`src/rtl/alu_share_arbiter_if.sv`:
```
// rtl/alu_share_arbiter_if.sv - request, ALU and response signal bundle for alu_share_arbiter
//
// Purpose: groups the two requester channels, the shared-ALU drive/return
// signals and the tagged response channel.
// Modports:
//   slave  - arbiter side (accepts requests, drives the ALU, produces responses)
//   master - environment side (requesters, ALU, response consumer)
interface alu_share_arbiter_if #(
  parameter int DATA_W = 32
);
  logic              req0_valid;
  logic              req0_ready;
  logic [2:0]        req0_ctrl;
  logic [DATA_W-1:0] req0_a;
  logic [DATA_W-1:0] req0_b;

  logic              req1_valid;
  logic              req1_ready;
  logic [2:0]        req1_ctrl;
  logic [DATA_W-1:0] req1_a;
  logic [DATA_W-1:0] req1_b;

  logic [2:0]        alu_control;
  logic [DATA_W-1:0] alu_dato1;
  logic [DATA_W-1:0] alu_dato2;
  logic [DATA_W-1:0] alu_exit;

  logic              rsp_valid;
  logic              rsp_ready;
  logic              rsp_id;
  logic [DATA_W-1:0] rsp_data;
  logic              rsp_zero;
  logic              rsp_err;

  modport slave (
    input  req0_valid, req0_ctrl, req0_a, req0_b,
    input  req1_valid, req1_ctrl, req1_a, req1_b,
    input  alu_exit, rsp_ready,
    output req0_ready, req1_ready,
    output alu_control, alu_dato1, alu_dato2,
    output rsp_valid, rsp_id, rsp_data, rsp_zero, rsp_err
  );

  modport master (
    output req0_valid, req0_ctrl, req0_a, req0_b,
    output req1_valid, req1_ctrl, req1_a, req1_b,
    output alu_exit, rsp_ready,
    input  req0_ready, req1_ready,
    input  alu_control, alu_dato1, alu_dato2,
    input  rsp_valid, rsp_id, rsp_data, rsp_zero, rsp_err
  );
endinterface

```
`src/rtl/alu_share_arbiter.sv`:
```
// rtl/alu_share_arbiter.sv - round-robin sharing of one combinational ALU between two requesters
//
// Purpose: accepts one operation at a time from req0/req1 (round robin on
// ties), drives the shared ALU with it, captures the result and returns it on
// a tagged valid/ready response channel. Illegal control codes (100/101) are
// answered with an error response without touching the ALU.
// Ports:
//   clk      - clock, rising edge
//   rst_n    - asynchronous active-low reset
//   bus      - alu_share_arbiter_if.slave (requests, ALU drive/return, response)
//   perf_clr, perf_grant0, perf_grant1 - grant counters, only with ALU_ARB_PERF_EN
// Optional feature macro: ALU_ARB_PERF_EN
module alu_share_arbiter #(
  parameter int DATA_W = 32,
  parameter int PERF_W = 16
) (
  input  logic                clk,
  input  logic                rst_n,
  alu_share_arbiter_if.slave  bus
`ifdef ALU_ARB_PERF_EN
  ,
  input  logic                perf_clr,
  output logic [PERF_W-1:0]   perf_grant0,
  output logic [PERF_W-1:0]   perf_grant1
`endif
);

  typedef enum logic [1:0] {
    S_IDLE = 2'd0,
    S_EXEC = 2'd1,
    S_CAPT = 2'd2,
    S_RESP = 2'd3
  } state_t;

  state_t            r_state;
  state_t            w_next_state;

  logic              r_last_grant;
  logic [2:0]        r_ctrl;
  logic [DATA_W-1:0] r_a;
  logic [DATA_W-1:0] r_b;
  logic              r_id;
  logic [DATA_W-1:0] r_rsp_data;
  logic              r_rsp_zero;
  logic              r_rsp_err;

  logic              w_grant_any;
  logic              w_grant_id;
  logic [2:0]        w_sel_ctrl;
  logic [DATA_W-1:0] w_sel_a;
  logic [DATA_W-1:0] w_sel_b;
  logic              w_sel_illegal;

  always_ff @(posedge clk or negedge rst_n) begin
    if (!rst_n) begin
      r_state <= S_IDLE;
    end else begin
      r_state <= w_next_state;
    end
  end

  always_comb begin
    w_next_state    = r_state;
    w_grant_any     = 1'b0;
    w_grant_id      = 1'b0;
    bus.req0_ready  = 1'b0;
    bus.req1_ready  = 1'b0;
    bus.alu_control = 3'b000;
    bus.alu_dato1   = '0;
    bus.alu_dato2   = '0;
    bus.rsp_valid   = 1'b0;

    // Tie goes to the port that did not win last time.
    if (bus.req0_valid && bus.req1_valid) begin
      w_grant_id = ~r_last_grant;
    end else begin
      w_grant_id = bus.req1_valid;
    end
    w_sel_ctrl    = w_grant_id ? bus.req1_ctrl : bus.req0_ctrl;
    w_sel_a       = w_grant_id ? bus.req1_a    : bus.req0_a;
    w_sel_b       = w_grant_id ? bus.req1_b    : bus.req0_b;
    w_sel_illegal = (w_sel_ctrl[2:1] == 2'b10);

    case (r_state)
      S_IDLE: begin
        if (bus.req0_valid || bus.req1_valid) begin
          w_grant_any    = 1'b1;
          bus.req0_ready = ~w_grant_id;
          bus.req1_ready = w_grant_id;
          // Illegal codes never reach the ALU; answer straight away.
          w_next_state   = w_sel_illegal ? S_RESP : S_EXEC;
        end
      end
      S_EXEC: begin
        bus.alu_control = r_ctrl;
        bus.alu_dato1   = r_a;
        bus.alu_dato2   = r_b;
        w_next_state    = S_CAPT;
      end
      S_CAPT: begin
        bus.alu_control = r_ctrl;
        bus.alu_dato1   = r_a;
        bus.alu_dato2   = r_b;
        w_next_state    = S_RESP;
      end
      S_RESP: begin
        bus.rsp_valid = 1'b1;
        if (bus.rsp_ready) begin
          w_next_state = S_IDLE;
        end
      end
      default: begin
        w_next_state = S_IDLE;
      end
    endcase
  end

  always_ff @(posedge clk or negedge rst_n) begin
    if (!rst_n) begin
      r_last_grant <= 1'b1;
      r_ctrl       <= 3'b000;
      r_a          <= '0;
      r_b          <= '0;
      r_id         <= 1'b0;
      r_rsp_data   <= '0;
      r_rsp_zero   <= 1'b0;
      r_rsp_err    <= 1'b0;
    end else begin
      if (w_grant_any) begin
        r_ctrl       <= w_sel_ctrl;
        r_a          <= w_sel_a;
        r_b          <= w_sel_b;
        r_id         <= w_grant_id;
        r_last_grant <= w_grant_id;
        if (w_sel_illegal) begin
          r_rsp_data <= '0;
          r_rsp_zero <= 1'b0;
          r_rsp_err  <= 1'b1;
        end
      end
      if (r_state == S_CAPT) begin
        r_rsp_data <= bus.alu_exit;
        r_rsp_zero <= (bus.alu_exit == '0);
        r_rsp_err  <= 1'b0;
      end
    end
  end

  assign bus.rsp_id   = r_id;
  assign bus.rsp_data = r_rsp_data;
  assign bus.rsp_zero = r_rsp_zero;
  assign bus.rsp_err  = r_rsp_err;

`ifdef ALU_ARB_PERF_EN
  logic [PERF_W-1:0] r_perf0;
  logic [PERF_W-1:0] r_perf1;

  // Saturating grant counters; clear wins over a same-cycle grant.
  always_ff @(posedge clk or negedge rst_n) begin
    if (!rst_n) begin
      r_perf0 <= '0;
      r_perf1 <= '0;
    end else if (perf_clr) begin
      r_perf0 <= '0;
      r_perf1 <= '0;
    end else begin
      if (bus.req0_ready && (r_perf0 != {PERF_W{1'b1}})) begin
        r_perf0 <= r_perf0 + PERF_W'(1);
      end
      if (bus.req1_ready && (r_perf1 != {PERF_W{1'b1}})) begin
        r_perf1 <= r_perf1 + PERF_W'(1);
      end
    end
  end

  assign perf_grant0 = r_perf0;
  assign perf_grant1 = r_perf1;
`endif

endmodule

```
`src/flat_wrapper.sv`:
```
// flat-port wrapper written by rule: the top's interface ports become plain ports
module alu_share_arbiter_flat 
#(
  parameter int DATA_W = 32,
  parameter int PERF_W = 16
)
  (clk, rst_n, bus_req0_valid, bus_req0_ctrl, bus_req0_a, bus_req0_b, bus_req1_valid, bus_req1_ctrl, bus_req1_a, bus_req1_b, bus_alu_exit, bus_rsp_ready, bus_req0_ready, bus_req1_ready, bus_alu_control, bus_alu_dato1, bus_alu_dato2, bus_rsp_valid, bus_rsp_id, bus_rsp_data, bus_rsp_zero, bus_rsp_err);
  alu_share_arbiter_if #(.DATA_W(DATA_W)) bus_i ();
  input  logic clk;
  input  logic rst_n;
  input wire logic [$bits(bus_i.req0_valid)-1:0] bus_req0_valid;
  input wire logic [$bits(bus_i.req0_ctrl)-1:0] bus_req0_ctrl;
  input wire logic [$bits(bus_i.req0_a)-1:0] bus_req0_a;
  input wire logic [$bits(bus_i.req0_b)-1:0] bus_req0_b;
  input wire logic [$bits(bus_i.req1_valid)-1:0] bus_req1_valid;
  input wire logic [$bits(bus_i.req1_ctrl)-1:0] bus_req1_ctrl;
  input wire logic [$bits(bus_i.req1_a)-1:0] bus_req1_a;
  input wire logic [$bits(bus_i.req1_b)-1:0] bus_req1_b;
  input wire logic [$bits(bus_i.alu_exit)-1:0] bus_alu_exit;
  input wire logic [$bits(bus_i.rsp_ready)-1:0] bus_rsp_ready;
  output wire logic [$bits(bus_i.req0_ready)-1:0] bus_req0_ready;
  output wire logic [$bits(bus_i.req1_ready)-1:0] bus_req1_ready;
  output wire logic [$bits(bus_i.alu_control)-1:0] bus_alu_control;
  output wire logic [$bits(bus_i.alu_dato1)-1:0] bus_alu_dato1;
  output wire logic [$bits(bus_i.alu_dato2)-1:0] bus_alu_dato2;
  output wire logic [$bits(bus_i.rsp_valid)-1:0] bus_rsp_valid;
  output wire logic [$bits(bus_i.rsp_id)-1:0] bus_rsp_id;
  output wire logic [$bits(bus_i.rsp_data)-1:0] bus_rsp_data;
  output wire logic [$bits(bus_i.rsp_zero)-1:0] bus_rsp_zero;
  output wire logic [$bits(bus_i.rsp_err)-1:0] bus_rsp_err;
  assign bus_i.req0_valid = bus_req0_valid;
  assign bus_i.req0_ctrl = bus_req0_ctrl;
  assign bus_i.req0_a = bus_req0_a;
  assign bus_i.req0_b = bus_req0_b;
  assign bus_i.req1_valid = bus_req1_valid;
  assign bus_i.req1_ctrl = bus_req1_ctrl;
  assign bus_i.req1_a = bus_req1_a;
  assign bus_i.req1_b = bus_req1_b;
  assign bus_i.alu_exit = bus_alu_exit;
  assign bus_i.rsp_ready = bus_rsp_ready;
  assign bus_req0_ready = bus_i.req0_ready;
  assign bus_req1_ready = bus_i.req1_ready;
  assign bus_alu_control = bus_i.alu_control;
  assign bus_alu_dato1 = bus_i.alu_dato1;
  assign bus_alu_dato2 = bus_i.alu_dato2;
  assign bus_rsp_valid = bus_i.rsp_valid;
  assign bus_rsp_id = bus_i.rsp_id;
  assign bus_rsp_data = bus_i.rsp_data;
  assign bus_rsp_zero = bus_i.rsp_zero;
  assign bus_rsp_err = bus_i.rsp_err;
  alu_share_arbiter #(.DATA_W(DATA_W), .PERF_W(PERF_W)) u_core (.clk(clk), .rst_n(rst_n), .bus(bus_i));
endmodule
```
`config.mk`:
```
export PLATFORM = asap7
export DESIGN_NAME = alu_share_arbiter_flat
export DESIGN_NICKNAME = d
export VERILOG_FILES = /design/src/rtl/alu_share_arbiter_if.sv /design/src/rtl/alu_share_arbiter.sv /design/src/flat_wrapper.sv
export SDC_FILE = /design/constraint.sdc
export NUM_CORES = 1
export LEC_CHECK = 0
export ABC_CLOCK_PERIOD_IN_PS = 240
export BUFFER_PORTS_ARGS = -buffer_cell BUFx2_ASAP7_75t_R
export CORE_ASPECT_RATIO = 2
export CORE_UTILIZATION = 44
export CORNER = TC
export DETAILED_ROUTE_END_ITERATION = 8
export PLACE_DENSITY = 0.78
export SYNTH_ARGS = -nofsm -noshare
export SYNTH_HDL_FRONTEND = slang
export SYNTH_SLANG_ARGS = --single-unit
```
`constraint.sdc`:
```
# times in ps, capacitances in fF
create_clock -name clk -period 240 [get_ports clk]
set_clock_uncertainty 10 [all_clocks]
set_input_delay 12 -clock clk [delete_from_list [all_inputs] [get_ports clk]]
set_output_delay 12 -clock clk [all_outputs]
set_load 2 [all_outputs]
```
==> results of run 1 <==
-- tightest hold or removal path, cell delays in order --
cell and delay, ps:
BUFx2 15, BUFx2 17, BUFx2 17, AO221x1 25
-- layout make-up --
type,instances,area share (%)
Clock buffer,15,0.9472
Tap cell,136,2.576
Inverter,44,1.269
Timing Repair Buffer,816,45.16
Multi-Input combinational cell,303,21.20
Sequential cell,105,25.86
Tie cell,105,2.984
-- layer usage --
metal | global-route usage [%] | vias up | routed length, um
M3 | 30.52 | 1207 | 1973
M7 | 0 | - | 0
M4 | 4.622 | 267 | 537
M5 | 7.232 | 2 | 305
M6 | 0 | 2 | 0
M2 | 24.82 | 5101 | 837
M1 | - | 3407 | -
-- through the flow --
step                power, mW  cell area [um^2]  hold WS, ps
global placement        2.833             106.3        21.34
CTS                     3.507             129.8       -44.81
global route            3.884             153.9       -12.25
floorplan               2.287             83.24       -24.67
detailed placement      2.847             106.3        22.22
finish                  3.809             153.9       -9.542
-- sequential cells by signal, summed over array words and instances (netlist names) --
name,flops
u_core.r_ctrl,3
u_core.r_last_grant,1
u_core.r_state,2
u_core.bus.rsp_err,1
u_core.bus.rsp_zero,1
u_core.bus.rsp_id,1
u_core.bus.rsp_data,32
u_core.r_b,32
u_core.r_a,32
-- what timing repair did --
action / 4_1_cts / 5_1_grt
cloned: 10 / 15
pin swaps: 29 / 22
hold buffers: 209 / 255
setup endpoints to repair: 74 / 172
resized for setup: 110 / 78
endpoints found under the hold margin: 134 / 101
setup buffers: 16 / 13
-- cells in the mapped netlist, drive strengths merged --
cell | instances | area, um^2
AO21 | 6 | 0.5395
OR2 | 1 | 0.1166
DFFASRHQN | 105 | 39.80
OR5 | 4 | 0.4666
AO221 | 64 | 9.331
AOI21 | 5 | 0.5832
TIEHI | 1 | 0.04374
AO32 | 32 | 3.732
AO22 | 1 | 0.1312
AND2 | 38 | 3.324
OR4 | 5 | 0.5103
OR3 | 2 | 0.1750
NAND2 | 5 | 0.4374
XNOR2 | 1 | 0.1604
OAI21 | 1 | 0.1166
INV | 44 | 1.939
NOR2 | 133 | 11.63
BUF | 42 | 3.426
OA21 | 1 | 0.1021
AND3 | 1 | 0.08748
OA211 | 3 | 0.3499
-- cell families after synthesis --
kind of cell / count (synthesis) / synth area share (%)
buf+inv: 86 / 6.967
compound gates: 113 / 19.33
other cells: 1 / 0.05680
xor+xnor: 1 / 0.2083
flops: 105 / 51.68
simple gates: 189 / 21.75
-- placed cells by master (no fill, tap or decap), types with 4 or more instances in the layout --
| cell type | synthesis | routed |
|---|---|---|
| NOR2x1 | 133 | 125 |
| BUFx6f | 4 | 33 |
| OR4x1 | 5 | 5 |
| BUFx2 | 33 | 695 |
| AO32x1 | 32 | 32 |
| BUFx12f | 0 | 29 |
| AND2x2 | 38 | 34 |
| OR5x1 | 4 | 4 |
| BUFx4 | 0 | 9 |
| AO21x1 | 5 | 4 |
| AOI21x1 | 5 | 5 |
| INVx1 | 43 | 42 |
| DFFASRHQNx1 | 105 | 105 |
| NOR2x2 | 0 | 8 |
| AND2x4 | 0 | 4 |
| AO221x1 | 64 | 64 |
| TIEHIx1 | 1 | 105 |
| BUFx3 | 5 | 58 |
-- power groups by stage --
stage	Combinational [mW]	Clock (mW)	Sequential (mW)
global route	2.51	0.277	1.10
CTS	2.17	0.264	1.07
detailed placement	1.76	0	1.08
finish	2.45	0.268	1.09
global placement	1.75	0	1.08
floorplan	1.22	0	1.06
-- final timing paths --
check	start	to	slack, ps
setup / recovery	u_core.r_state[0]	bus_alu_dato2[16]	-70
hold / removal	bus_req1_a[24]	u_core.r_a[24]	-10
setup reg to reg	u_core.r_state[0]	u_core.bus.rsp_data[9]	-39
hold reg to reg	u_core.bus.rsp_err	u_core.bus.rsp_err	48
max in group asynchronous	rst_n	u_core.r_last_grant	89
min in group asynchronous	rst_n	u_core.r_b[2]	17
==> summary.md, run 1 <==
| Metric | Value |
|---|---|
| Slowest stage delay, CP | `65 ps` |
| Die area | `235.1 um^2` |
| Sum of negative setup slack | `-7063 ps` |
| Most used cell, CP | `BUFx3` |
| Final worst setup slack | `-70.30 ps` |
| Pwr per Cell Area | `24750 nW/um^2` |
| Die Ht | `20.71 um` |
| Layout fillers | `515` |
| Via density | `6.552` |
| DP Wirelength | `~1700 um` |
| Slowest CP cell | `DFFASRHQNx1` |
| Row count | `68` |
| Initial core utilization | `about 45%` |
| Critical path's top delay family | `buffers and inverters` |
| Final core occ | `90.26%` |
| Synth Cell Area | `77.01 um^2` |
| Final net count | `1555` |
| Antenna Nets Post-Route | `0` |
| Worst path bufs/invs | `4` |
| Vias | `9986` |
| Clock buffer depth | `2` |
| Lkg Pwr | `about 130 nW` |
| Failing checks | `negative hold slack, negative setup slack` |
| Clk slew on worst S/H paths | `31 ps` |
| Area Overhead vs Synth | `99.87%` |
| Clock sink count | `105` |
| Area of the multi-input gates | `32.63 um^2` |
| CP arrival | `288 ps` |
| Number of synthesized register bits | `105` |
| Largest net degree at the start of global routing | `35` |
| Startpoint Class | `register` |
| Max-slew violation count | `0` |
| CP endpoint kind | `output pin` |
| # diodes | `0` |
| Syn. warnings | `1` |
| CP required | `218 ps` |
| Hold slack | `-9.542 ps` |
| Run status | `finished, violations left` |
| Share of post-route cells with drive strength above 1 | `64.05%` |
| DRT iter0 DRCs | `311` |
| GRT Util Overall | `13.82%` |
| Wire per inst | `2.398 um` |
| Slew of the pin with the lowest slew margin | `roughly 170 ps` |
| Fmax | `3223 MHz` |
| Syn Inst Count | `495` |
| Hold Fails Final Rpt | `43` |
| IO Count | `between 200 and 300` |
| Switching Fraction | `between 30 and 40%` |
| TritonCTS Buffers | `9` |
| Cell Count, Final, Fillers Out | `between 1500 and 2000` |
| Tmin final | `310.3 ps` |
| Inst Count DP | `997` |
| Crit. path cell count | `6` |
| Max_cap viols | `0` |
| Post-route DRC | `0` |
| Critical path class | `reg -> out` |
| Worst skew pair latency | `approximately 67 ps` |
| H-tree levels | `3` |
| Initial DRT Pass Iterations | `4` |
| Power share of the combinational group | `64.2%` |
| Setup slack at placement | `around 1.3 ps` |
| Synth Area per Inst | `roughly 0.16 um^2` |
| Sequential-to-total area share from yosys stat | `between 50% and 60%` |
| CTS tree | `done` |
| GPL Wtd Cong | `0.5708` |
| Post-synth cell types | `25` |
| Internal power | `2.290 mW` |
| Core Area | `170.5 um^2` |
| Hold Path Class | `in -> reg` |
| Peak VDD IR | `approximately 10 mV` |
| Global-route wire length before repair | `4051 um` |
| Worst rel slew slack | `between 40% and 50%` |
| Hold Crit Depth | `4` |
| Grt ovf | `0` |
| Chip Width | `11.35 um` |
| PortBufs | `275` |
| NetSw | `around 1.5 mW` |
| Final setup viols | `172` |
| CP Max Fanout | `7` |
| Seq pwr share | `around 29%` |
| Clk root buf | `BUFx4` |
| FF/Latch Area | `39.80 um^2` |
| Via count of the first global-routing pass | `7942` |
| FF-to-FF path depth | `8` |
| Crit-path cells | `BUFx3 -> XNOR2x2 -> BUFx6f -> BUFx24 -> NOR2x1 -> BUFx3` |
| RSZ-0062 raised after global routing | `yes` |
| Period utilisation layout | `129.3%` |
| Post-Route WL | `3654 um` |
| Clock power frac | `7.0%` |
Note: power is estimated with default switching activity, not from simulation.
==> inputs of run 2 (changes only) <==
- CORE_MARGIN: unset -> 1.2
==> run 2 against run 1 <==
Effect of this change:
- the flow still finishes with violations (negative hold slack, negative setup slack)
- setup slack lost 7.6 ps
- count of clock-buffer cells in the layout shrank 1
- register-to-register slack lost 4 ps
- combinational power grew 23%
- non-clock buffer count grew 20
- critical path depth is the same
- critical path type unchanged
- largest cell class unchanged
==> summary.md, run 2 (same netlist as run 1, synthesis figures left out) <==
| Metric | Value |
|---|---|
| Run status | `finished, violations left (unchanged)` |
| Failing checks | `negative hold slack, negative setup slack (unchanged)` |
| CP arrival | `296 ps (was 288 ps)` |
| Clk slew on worst S/H paths | `32 ps (was 31 ps)` |
| CP required | `218 ps (about the same)` |
| Most common cell after layout, fill and taps aside | `BUFx2 (unchanged)` |
| Placed cell areas | `106.0 um^2 (was 106.3 um^2)` |
| Clock power frac | `6.9% (was 7.0%)` |
| Period utilisation layout | `132.5% (was 129.3%)` |
| DP Wirelength | `1723 um (was 1728 um)` |
| TritonCTS Buffers | `9 (unchanged)` |
| M4 Routed Length | `612 um (was 537 um)` |
| RSZ-0062 raised after global routing | `yes (unchanged)` |
| Vias | `10660 (was 9986)` |
| Most frequent cells in the layout | `BUFx2, DFFASRHQNx1, TIEHIx1, NOR2x2, BUFx6f (was BUFx2, NOR2x1, DFFASRHQNx1, TIEHIx1, AO221x1)` |
| Max-slew violation count | `0 (unchanged)` |
| Final Instance Area | `164.4 um^2 (was 153.9 um^2)` |
| Share of post-route cells with drive strength above 1 | `69.82% (was 64.05%)` |
| GPL Wtd Cong | `0.5627 (was 0.5708)` |
| Clock sink count | `105 (unchanged)` |
| Core Area | `170.5 um^2 (unchanged)` |
| Startpoint Class | `register (unchanged)` |
| Clk root buf | `BUFx4 (unchanged)` |
| # diodes | `0 (unchanged)` |
| Slew of the pin with the lowest slew margin | `96.29 ps (was 170.0 ps)` |
| Via count of the first global-routing pass | `7920 (was 7942)` |
| Final setup viols | `172 (unchanged)` |
| Worst rel slew slack | `69.91% (was 46.88%)` |
| Largest net degree at the start of global routing | `53 (was 35)` |
| Antenna Nets Post-Route | `0 (unchanged)` |
| Hold slack | `-13.09 ps (was -9.542 ps)` |
| Final worst setup slack | `-77.91 ps (was -70.30 ps)` |
| CTS tree | `done (unchanged)` |
| Hold Fails Final Rpt | `35 (was 43)` |
| Final net count | `1575 (was 1555)` |
| Die area | `248.1 um^2 (was 235.1 um^2)` |
| Initial core utilization | `45.16% (unchanged)` |
| IO Count | `276 (unchanged)` |
| Via density | `6.903 (was 6.552)` |
| Lkg Pwr | `145.5 nW (was 131.5 nW)` |
| Max_cap viols | `0 (unchanged)` |
| Chip Width | `11.75 um (was 11.35 um)` |
| Peak VDD IR | `11.44 mV (was 10.15 mV)` |
| Tmin final | `317.9 ps (was 310.3 ps)` |
| Area of the multi-input gates | `38.58 um^2 (was 32.63 um^2)` |
| PortBufs | `275 (unchanged)` |
| Layout fillers | `280 (was 515)` |
| Clock buffer depth | `2 (unchanged)` |
| CP Max Fanout | `8 (was 7)` |
| Worst skew pair latency | `69 ps (was 67 ps)` |
| Post-Route WL | `4203 um (was 3654 um)` |
| Switching Fraction | `40.79% (was 39.88%)` |
| H-tree levels | `3 (unchanged)` |
| Power, Total | `4.493 mW (was 3.809 mW)` |
| CP endpoint kind | `output pin (unchanged)` |
| NetSw | `1.833 mW (was 1.519 mW)` |
| Grt ovf | `0 (unchanged)` |
| M3 wire len | `2253 um (was 1973 um)` |
| FF/Latch Area | `39.80 um^2 (unchanged)` |
| Post-route DRC | `0 (unchanged)` |
| Area Overhead vs Synth | `113.4% (was 99.87%)` |
| Die Ht | `21.11 um (was 20.71 um)` |
| Internal power | `2.660 mW (was 2.290 mW)` |
| Seq pwr share | `26.1% (was 28.7%)` |
| DRT iter0 DRCs | `329 (was 311)` |
| M2 wire length | `1000 um (was 837 um)` |
| Power share of the combinational group | `67.0% (was 64.2%)` |
| Fmax | `3146 MHz (was 3223 MHz)` |
| Critical path class | `reg -> out (unchanged)` |
| Hold Path Class | `in -> reg (unchanged)` |
| Row count | `68 (unchanged)` |
| Global-route wire length before repair | `4252 um (was 4051 um)` |
| Wire per inst | `2.722 um (was 2.398 um)` |
| Setup slack, reg-to-reg | `-43 ps (was -39 ps)` |
| Pwr per Cell Area | `27340 nW/um^2 (was 24750 nW/um^2)` |
| GRT Util Overall | `13.52% (was 13.82%)` |
| Initial DRT Pass Iterations | `4 (unchanged)` |
-- run 2: cell types whose count changed in the layout (fill, tap and decap cells not counted), sizes merged --
| cell | change |
|---|---|
| BUF | +19 |
| INV | +1 |
-- run 2: area by class of cell --
type	instances	share of cell area (%)
sequential	105	24.21
clock buffer	14	1.047
multi-input combinational	303	23.47
inverter	44	1.233
timing repair buffer	836	44.78
tap	136	2.413
clock inverter	1	0.05322
tie	105	2.794
-- run 2: worst paths after layout --
check | start | endpoint | cells past startpoint
setup reg to reg | u_core.r_state[1] | u_core.r_a[23] | 9
hold reg to reg | u_core.bus.rsp_err | u_core.bus.rsp_err | 1
setup / recovery | u_core.r_state[1] | bus_alu_dato1[2] | 6
max in group asynchronous | rst_n | u_core.r_b[23] | 7
hold / removal | bus_req1_b[27] | u_core.r_b[27] | 4
min in group asynchronous | rst_n | u_core.r_b[4] | 6
-- run 2: power by group through the flow --
stage                     clock network [mW]  logic (mW)  registers (mW)
after floorplan                            0        1.22            1.06
final                                  0.308        3.01            1.17
after global placement                     0        1.73            1.08
after CTS                              0.300        2.45            1.08
after global routing                   0.316        3.07            1.18
after detailed placement                   0        1.74            1.08
-- run 2: critical path, cell delays in order (launching register included) --
cell and delay (ps):
DFFASRHQNx1 66, BUFx3 24, XNOR2x2 42, BUFx12f 25
BUFx4f 27, NOR2x1 15, BUFx3 23
-- run 2: through the flow --
step	util, %	setup TNS [ps]	worst slack [ps]	std cells	hold WS (ps)
after floorplan	-	-675.2	-6.869	599	-24.67
after global placement	62.14	-0.08797	-0.07180	998	7.722
after detailed placement	62.14	-60.52	-4.185	998	7.507
after CTS	78.99	-5800	-62.68	1258	-46.61
after global routing	96.39	-8549	-82.64	1544	-16.09
final	96.39	-7777	-77.91	1544	-13.09
-- run 2: timing repair --
item                       4_1_cts  5_1_grt
hold buffers                   211      258
setup buffers                   19       17
hold endpoints to repair       207      100
cloned                          15       18
setup endpoints to repair      111      173
gates resized for setup        197      176
pin swaps                       45       27
-- run 2: per-layer routing --
layer,vias up,share of wire (%),global-route usage [%]
M5,2,7.9,6.946
M7,-,0,0
M2,5457,24,25.04
M3,1462,54,29.23
M1,3447,-,-
M4,290,15,4.584
M6,0,0.048,0
==> inputs of run 3 (changes only) <==
- TNS_END_PERCENT: unset -> 1
==> run 3 against run 2 <==
Effect of this change:
- the run still ends with negative hold slack, negative setup slack unresolved
- combinational power fell by 24%
- setup slack better by 0.99 ps
- global-route usage is 1.2 points lower
- non-clock buffer count decreased by 70
- sequential share of layout area rose by 3.0 points
- design area fell by 11%
- sequential power is 5% lower
- largest power group unchanged
==> summary.md, run 3 (same netlist as run 1, synthesis figures left out) <==
| Metric | Value |
|---|---|
| Final worst setup slack | `-76.92 ps (was -77.91 ps)` |
| Worst skew pair latency | `67 ps (was 69 ps)` |
| H-tree levels | `3 (unchanged)` |
| Internal power | `2.195 mW (was 2.660 mW)` |
| Die area | `248.1 um^2 (unchanged)` |
| Hold slack | `-11.09 ps (was -13.09 ps)` |
| Core Area | `170.5 um^2 (unchanged)` |
| Post-Route WL | `3313 um (was 4203 um)` |
| Hold Startpoint | `bus_req1_b[20] (was bus_req1_b[27])` |
| Power share of the combinational group | `61.8% (was 67.0%)` |
| Max-slew violation count | `0 (unchanged)` |
| PortBufs | `275 (unchanged)` |
| Switching Fraction | `40.50% (was 40.79%)` |
| GPL Wtd Cong | `0.5617 (was 0.5627)` |
| Worst r2r src | `u_core.r_state[1] (unchanged)` |
| M4 Routed Length | `439 um (was 612 um)` |
| CP arrival | `295 ps (was 296 ps)` |
| Layout fillers | `524 (was 280)` |
| Area Overhead vs Synth | `89.62% (was 113.4%)` |
| Crit-path cells | `BUFx6f -> XNOR2x2 -> BUFx4f -> BUFx12f -> NOR2x1 -> BUFx2 (was BUFx3 -> XNOR2x2 -> BUFx12f -> BUFx4f -> NOR2x1 -> BUFx3)` |
| Worst path bufs/invs | `4 (unchanged)` |
| M2 wire length | `868 um (was 1000 um)` |
| Wire per inst | `2.248 um (was 2.722 um)` |
| Peak VDD IR | `12.50 mV (was 11.44 mV)` |
| CTS tree | `done (unchanged)` |
| M3 wire len | `1762 um (was 2253 um)` |
| Grt ovf | `0 (unchanged)` |
| Slowest stage delay, CP | `69 ps (was 66 ps)` |
| # diodes | `0 (unchanged)` |
| Setup slack, reg-to-reg | `-33 ps (was -43 ps)` |
| Pwr per Cell Area | `25260 nW/um^2 (was 27340 nW/um^2)` |
| Most frequent cells in the layout | `BUFx2, NOR2x1, DFFASRHQNx1, TIEHIx1, AO221x1 (was BUFx2, DFFASRHQNx1, TIEHIx1, NOR2x2, BUFx6f)` |
| CP endpoint kind | `output pin (unchanged)` |
| Share of post-route cells with drive strength above 1 | `63.30% (was 69.82%)` |
| Initial DRT Pass Iterations | `4 (unchanged)` |
| Most common cell after layout, fill and taps aside | `BUFx2 (unchanged)` |
| Vias | `9364 (was 10660)` |
| Initial core utilization | `45.16% (unchanged)` |
| DRT iter0 DRCs | `375 (was 329)` |
| Startpoint Class | `register (unchanged)` |
| Power, Total | `3.689 mW (was 4.493 mW)` |
| Hold Fails Final Rpt | `54 (was 35)` |
| Antenna Nets Post-Route | `0 (unchanged)` |
| CP Max Fanout | `10 (was 8)` |
| CP Launch Point | `u_core.r_state[1] (unchanged)` |
| Crit. path cell count | `6 (unchanged)` |
| Post-route DRC | `0 (unchanged)` |
| Clk root buf | `BUFx4 (unchanged)` |
| Failing checks | `negative hold slack, negative setup slack (unchanged)` |
| TritonCTS Buffers | `9 (unchanged)` |
| IO Count | `276 (unchanged)` |
| CP required | `218 ps (about the same)` |
| Hold Crit Depth | `4 (unchanged)` |
| Tmin final | `316.9 ps (was 317.9 ps)` |
| Die Ht | `21.11 um (unchanged)` |
| Critical path's top delay family | `buffers and inverters (unchanged)` |
| Placed cell areas | `106.0 um^2 (about the same)` |
| Run status | `finished, violations left (unchanged)` |
| Seq pwr share | `30.0% (was 26.1%)` |
| Worst rel slew slack | `64.65% (was 69.91%)` |
| RSZ-0062 raised after global routing | `yes (unchanged)` |
| Slew of the pin with the lowest slew margin | `113.1 ps (was 96.29 ps)` |
| Final net count | `1505 (was 1575)` |
| Clock power frac | `8.2% (was 6.9%)` |
| Clock sink count | `105 (unchanged)` |
| Hold Path Class | `in -> reg (unchanged)` |
| Global-route wire length before repair | `3894 um (was 4252 um)` |
| Slowest CP cell | `DFFASRHQNx1 (unchanged)` |
| Final Instance Area | `146.0 um^2 (was 164.4 um^2)` |
| Clock buffer depth | `2 (unchanged)` |
| FF-to-FF path depth | `7 (was 9)` |
| Period utilisation layout | `132.0% (was 132.5%)` |
| Max_cap viols | `0 (unchanged)` |
| Lkg Pwr | `111.0 nW (was 145.5 nW)` |
| Clk slew on worst S/H paths | `30 ps (was 32 ps)` |
| Via count of the first global-routing pass | `7550 (was 7920)` |
| Critical path class | `reg -> out (unchanged)` |
| GRT Util Overall | `12.29% (was 13.52%)` |
| Largest net degree at the start of global routing | `46 (was 53)` |
| Critical path endpoint | `bus_alu_dato1[3] (was bus_alu_dato1[2])` |
| NetSw | `1.494 mW (was 1.833 mW)` |
| Via density | `6.353 (was 6.903)` |
| Row count | `68 (unchanged)` |
| Chip Width | `11.75 um (unchanged)` |
| DP Wirelength | `1755 um (was 1723 um)` |
| Final setup viols | `171 (was 172)` |
| Worst reg2reg path endpoint | `u_core.r_b[11] (was u_core.r_a[23])` |
| Fmax | `3155 MHz (was 3146 MHz)` |
-- run 3: cell types whose count changed in the layout (fill, tap and decap cells not counted), sizes merged --
cell | previous run | this run
BUF | 850 | 780
-- run 3: metrics by stage --
stage / cells / hold WS [ps] / utilization (%) / setup TNS [ps] / setup WS [ps]
after floorplan: 599 / -24.67 / - / -700.1 / -6.869
after global placement: 995 / 13.54 / 62.16 / -36.90 / -1.796
after detailed placement: 995 / 13.74 / 62.16 / -165.2 / -6.671
after CTS: 1229 / -46.53 / 74.68 / -5134 / -62.76
after global routing: 1474 / -13.09 / 85.64 / -7318 / -85.93
final: 1474 / -11.09 / 85.64 / -6254 / -76.92
-- run 3: layout make-up --
class | instances | area, um^2 | share of cell area, %
Inverter | 44 | 1.954 | 1.338
Timing Repair Buffer | 766 | 60.81 | 41.64
Multi-Input combinational cell | 303 | 33.08 | 22.65
Tap cell | 136 | 3.966 | 2.716
Tie cell | 105 | 4.593 | 3.145
Clock inverter | 1 | 0.07290 | 0.04992
Clock buffer | 14 | 1.750 | 1.198
Sequential cell | 105 | 39.80 | 27.26
-- run 3: tightest hold or removal path: stages --
cell and delay (ps):
BUFx2 15, BUFx2 17, BUFx2 17, AO221x1 25
-- run 3: power by group through the flow --
stage                     combinational, mW  clock, mW  sequential [mW]
after floorplan                        1.22          0             1.06
after global placement                 1.72          0             1.09
after detailed placement               1.74          0             1.08
after CTS                              2.11      0.300             1.07
after global routing                   2.36      0.314             1.11
final                                  2.28      0.304             1.11
-- run 3: worst min path at each step --
stage	end	slack, ps
after global placement	u_core.bus.rsp_data[24]	14
after detailed placement	u_core.bus.rsp_data[20]	14
final	u_core.r_b[20]	-11
after global routing	u_core.r_b[20]	-13
after floorplan	u_core.r_last_grant	-25
after CTS	u_core.r_a[4]	-47
-- run 3: what timing repair did --
action                                  in CTS  in global routing
hold buffers                               206                246
endpoints found under the setup margin     148                172
pin swaps                                   36                 14
setup buffers                                9                  0
gates cloned                                 4                  0
endpoints found under the hold margin      207                102
resized for setup                           95                 18
-- run 3: per-layer routing --
metal / vias up / track usage (%) / share of wire (%)
M1: 3307 / - / -
M2: 4783 / 22.72 / 26
M3: 1074 / 26.55 / 53
M4: 200 / 4.325 / 13
M5: 0 / 6.279 / 7.3
M6: 0 / 0 / 0
M7: - / 0 / 0
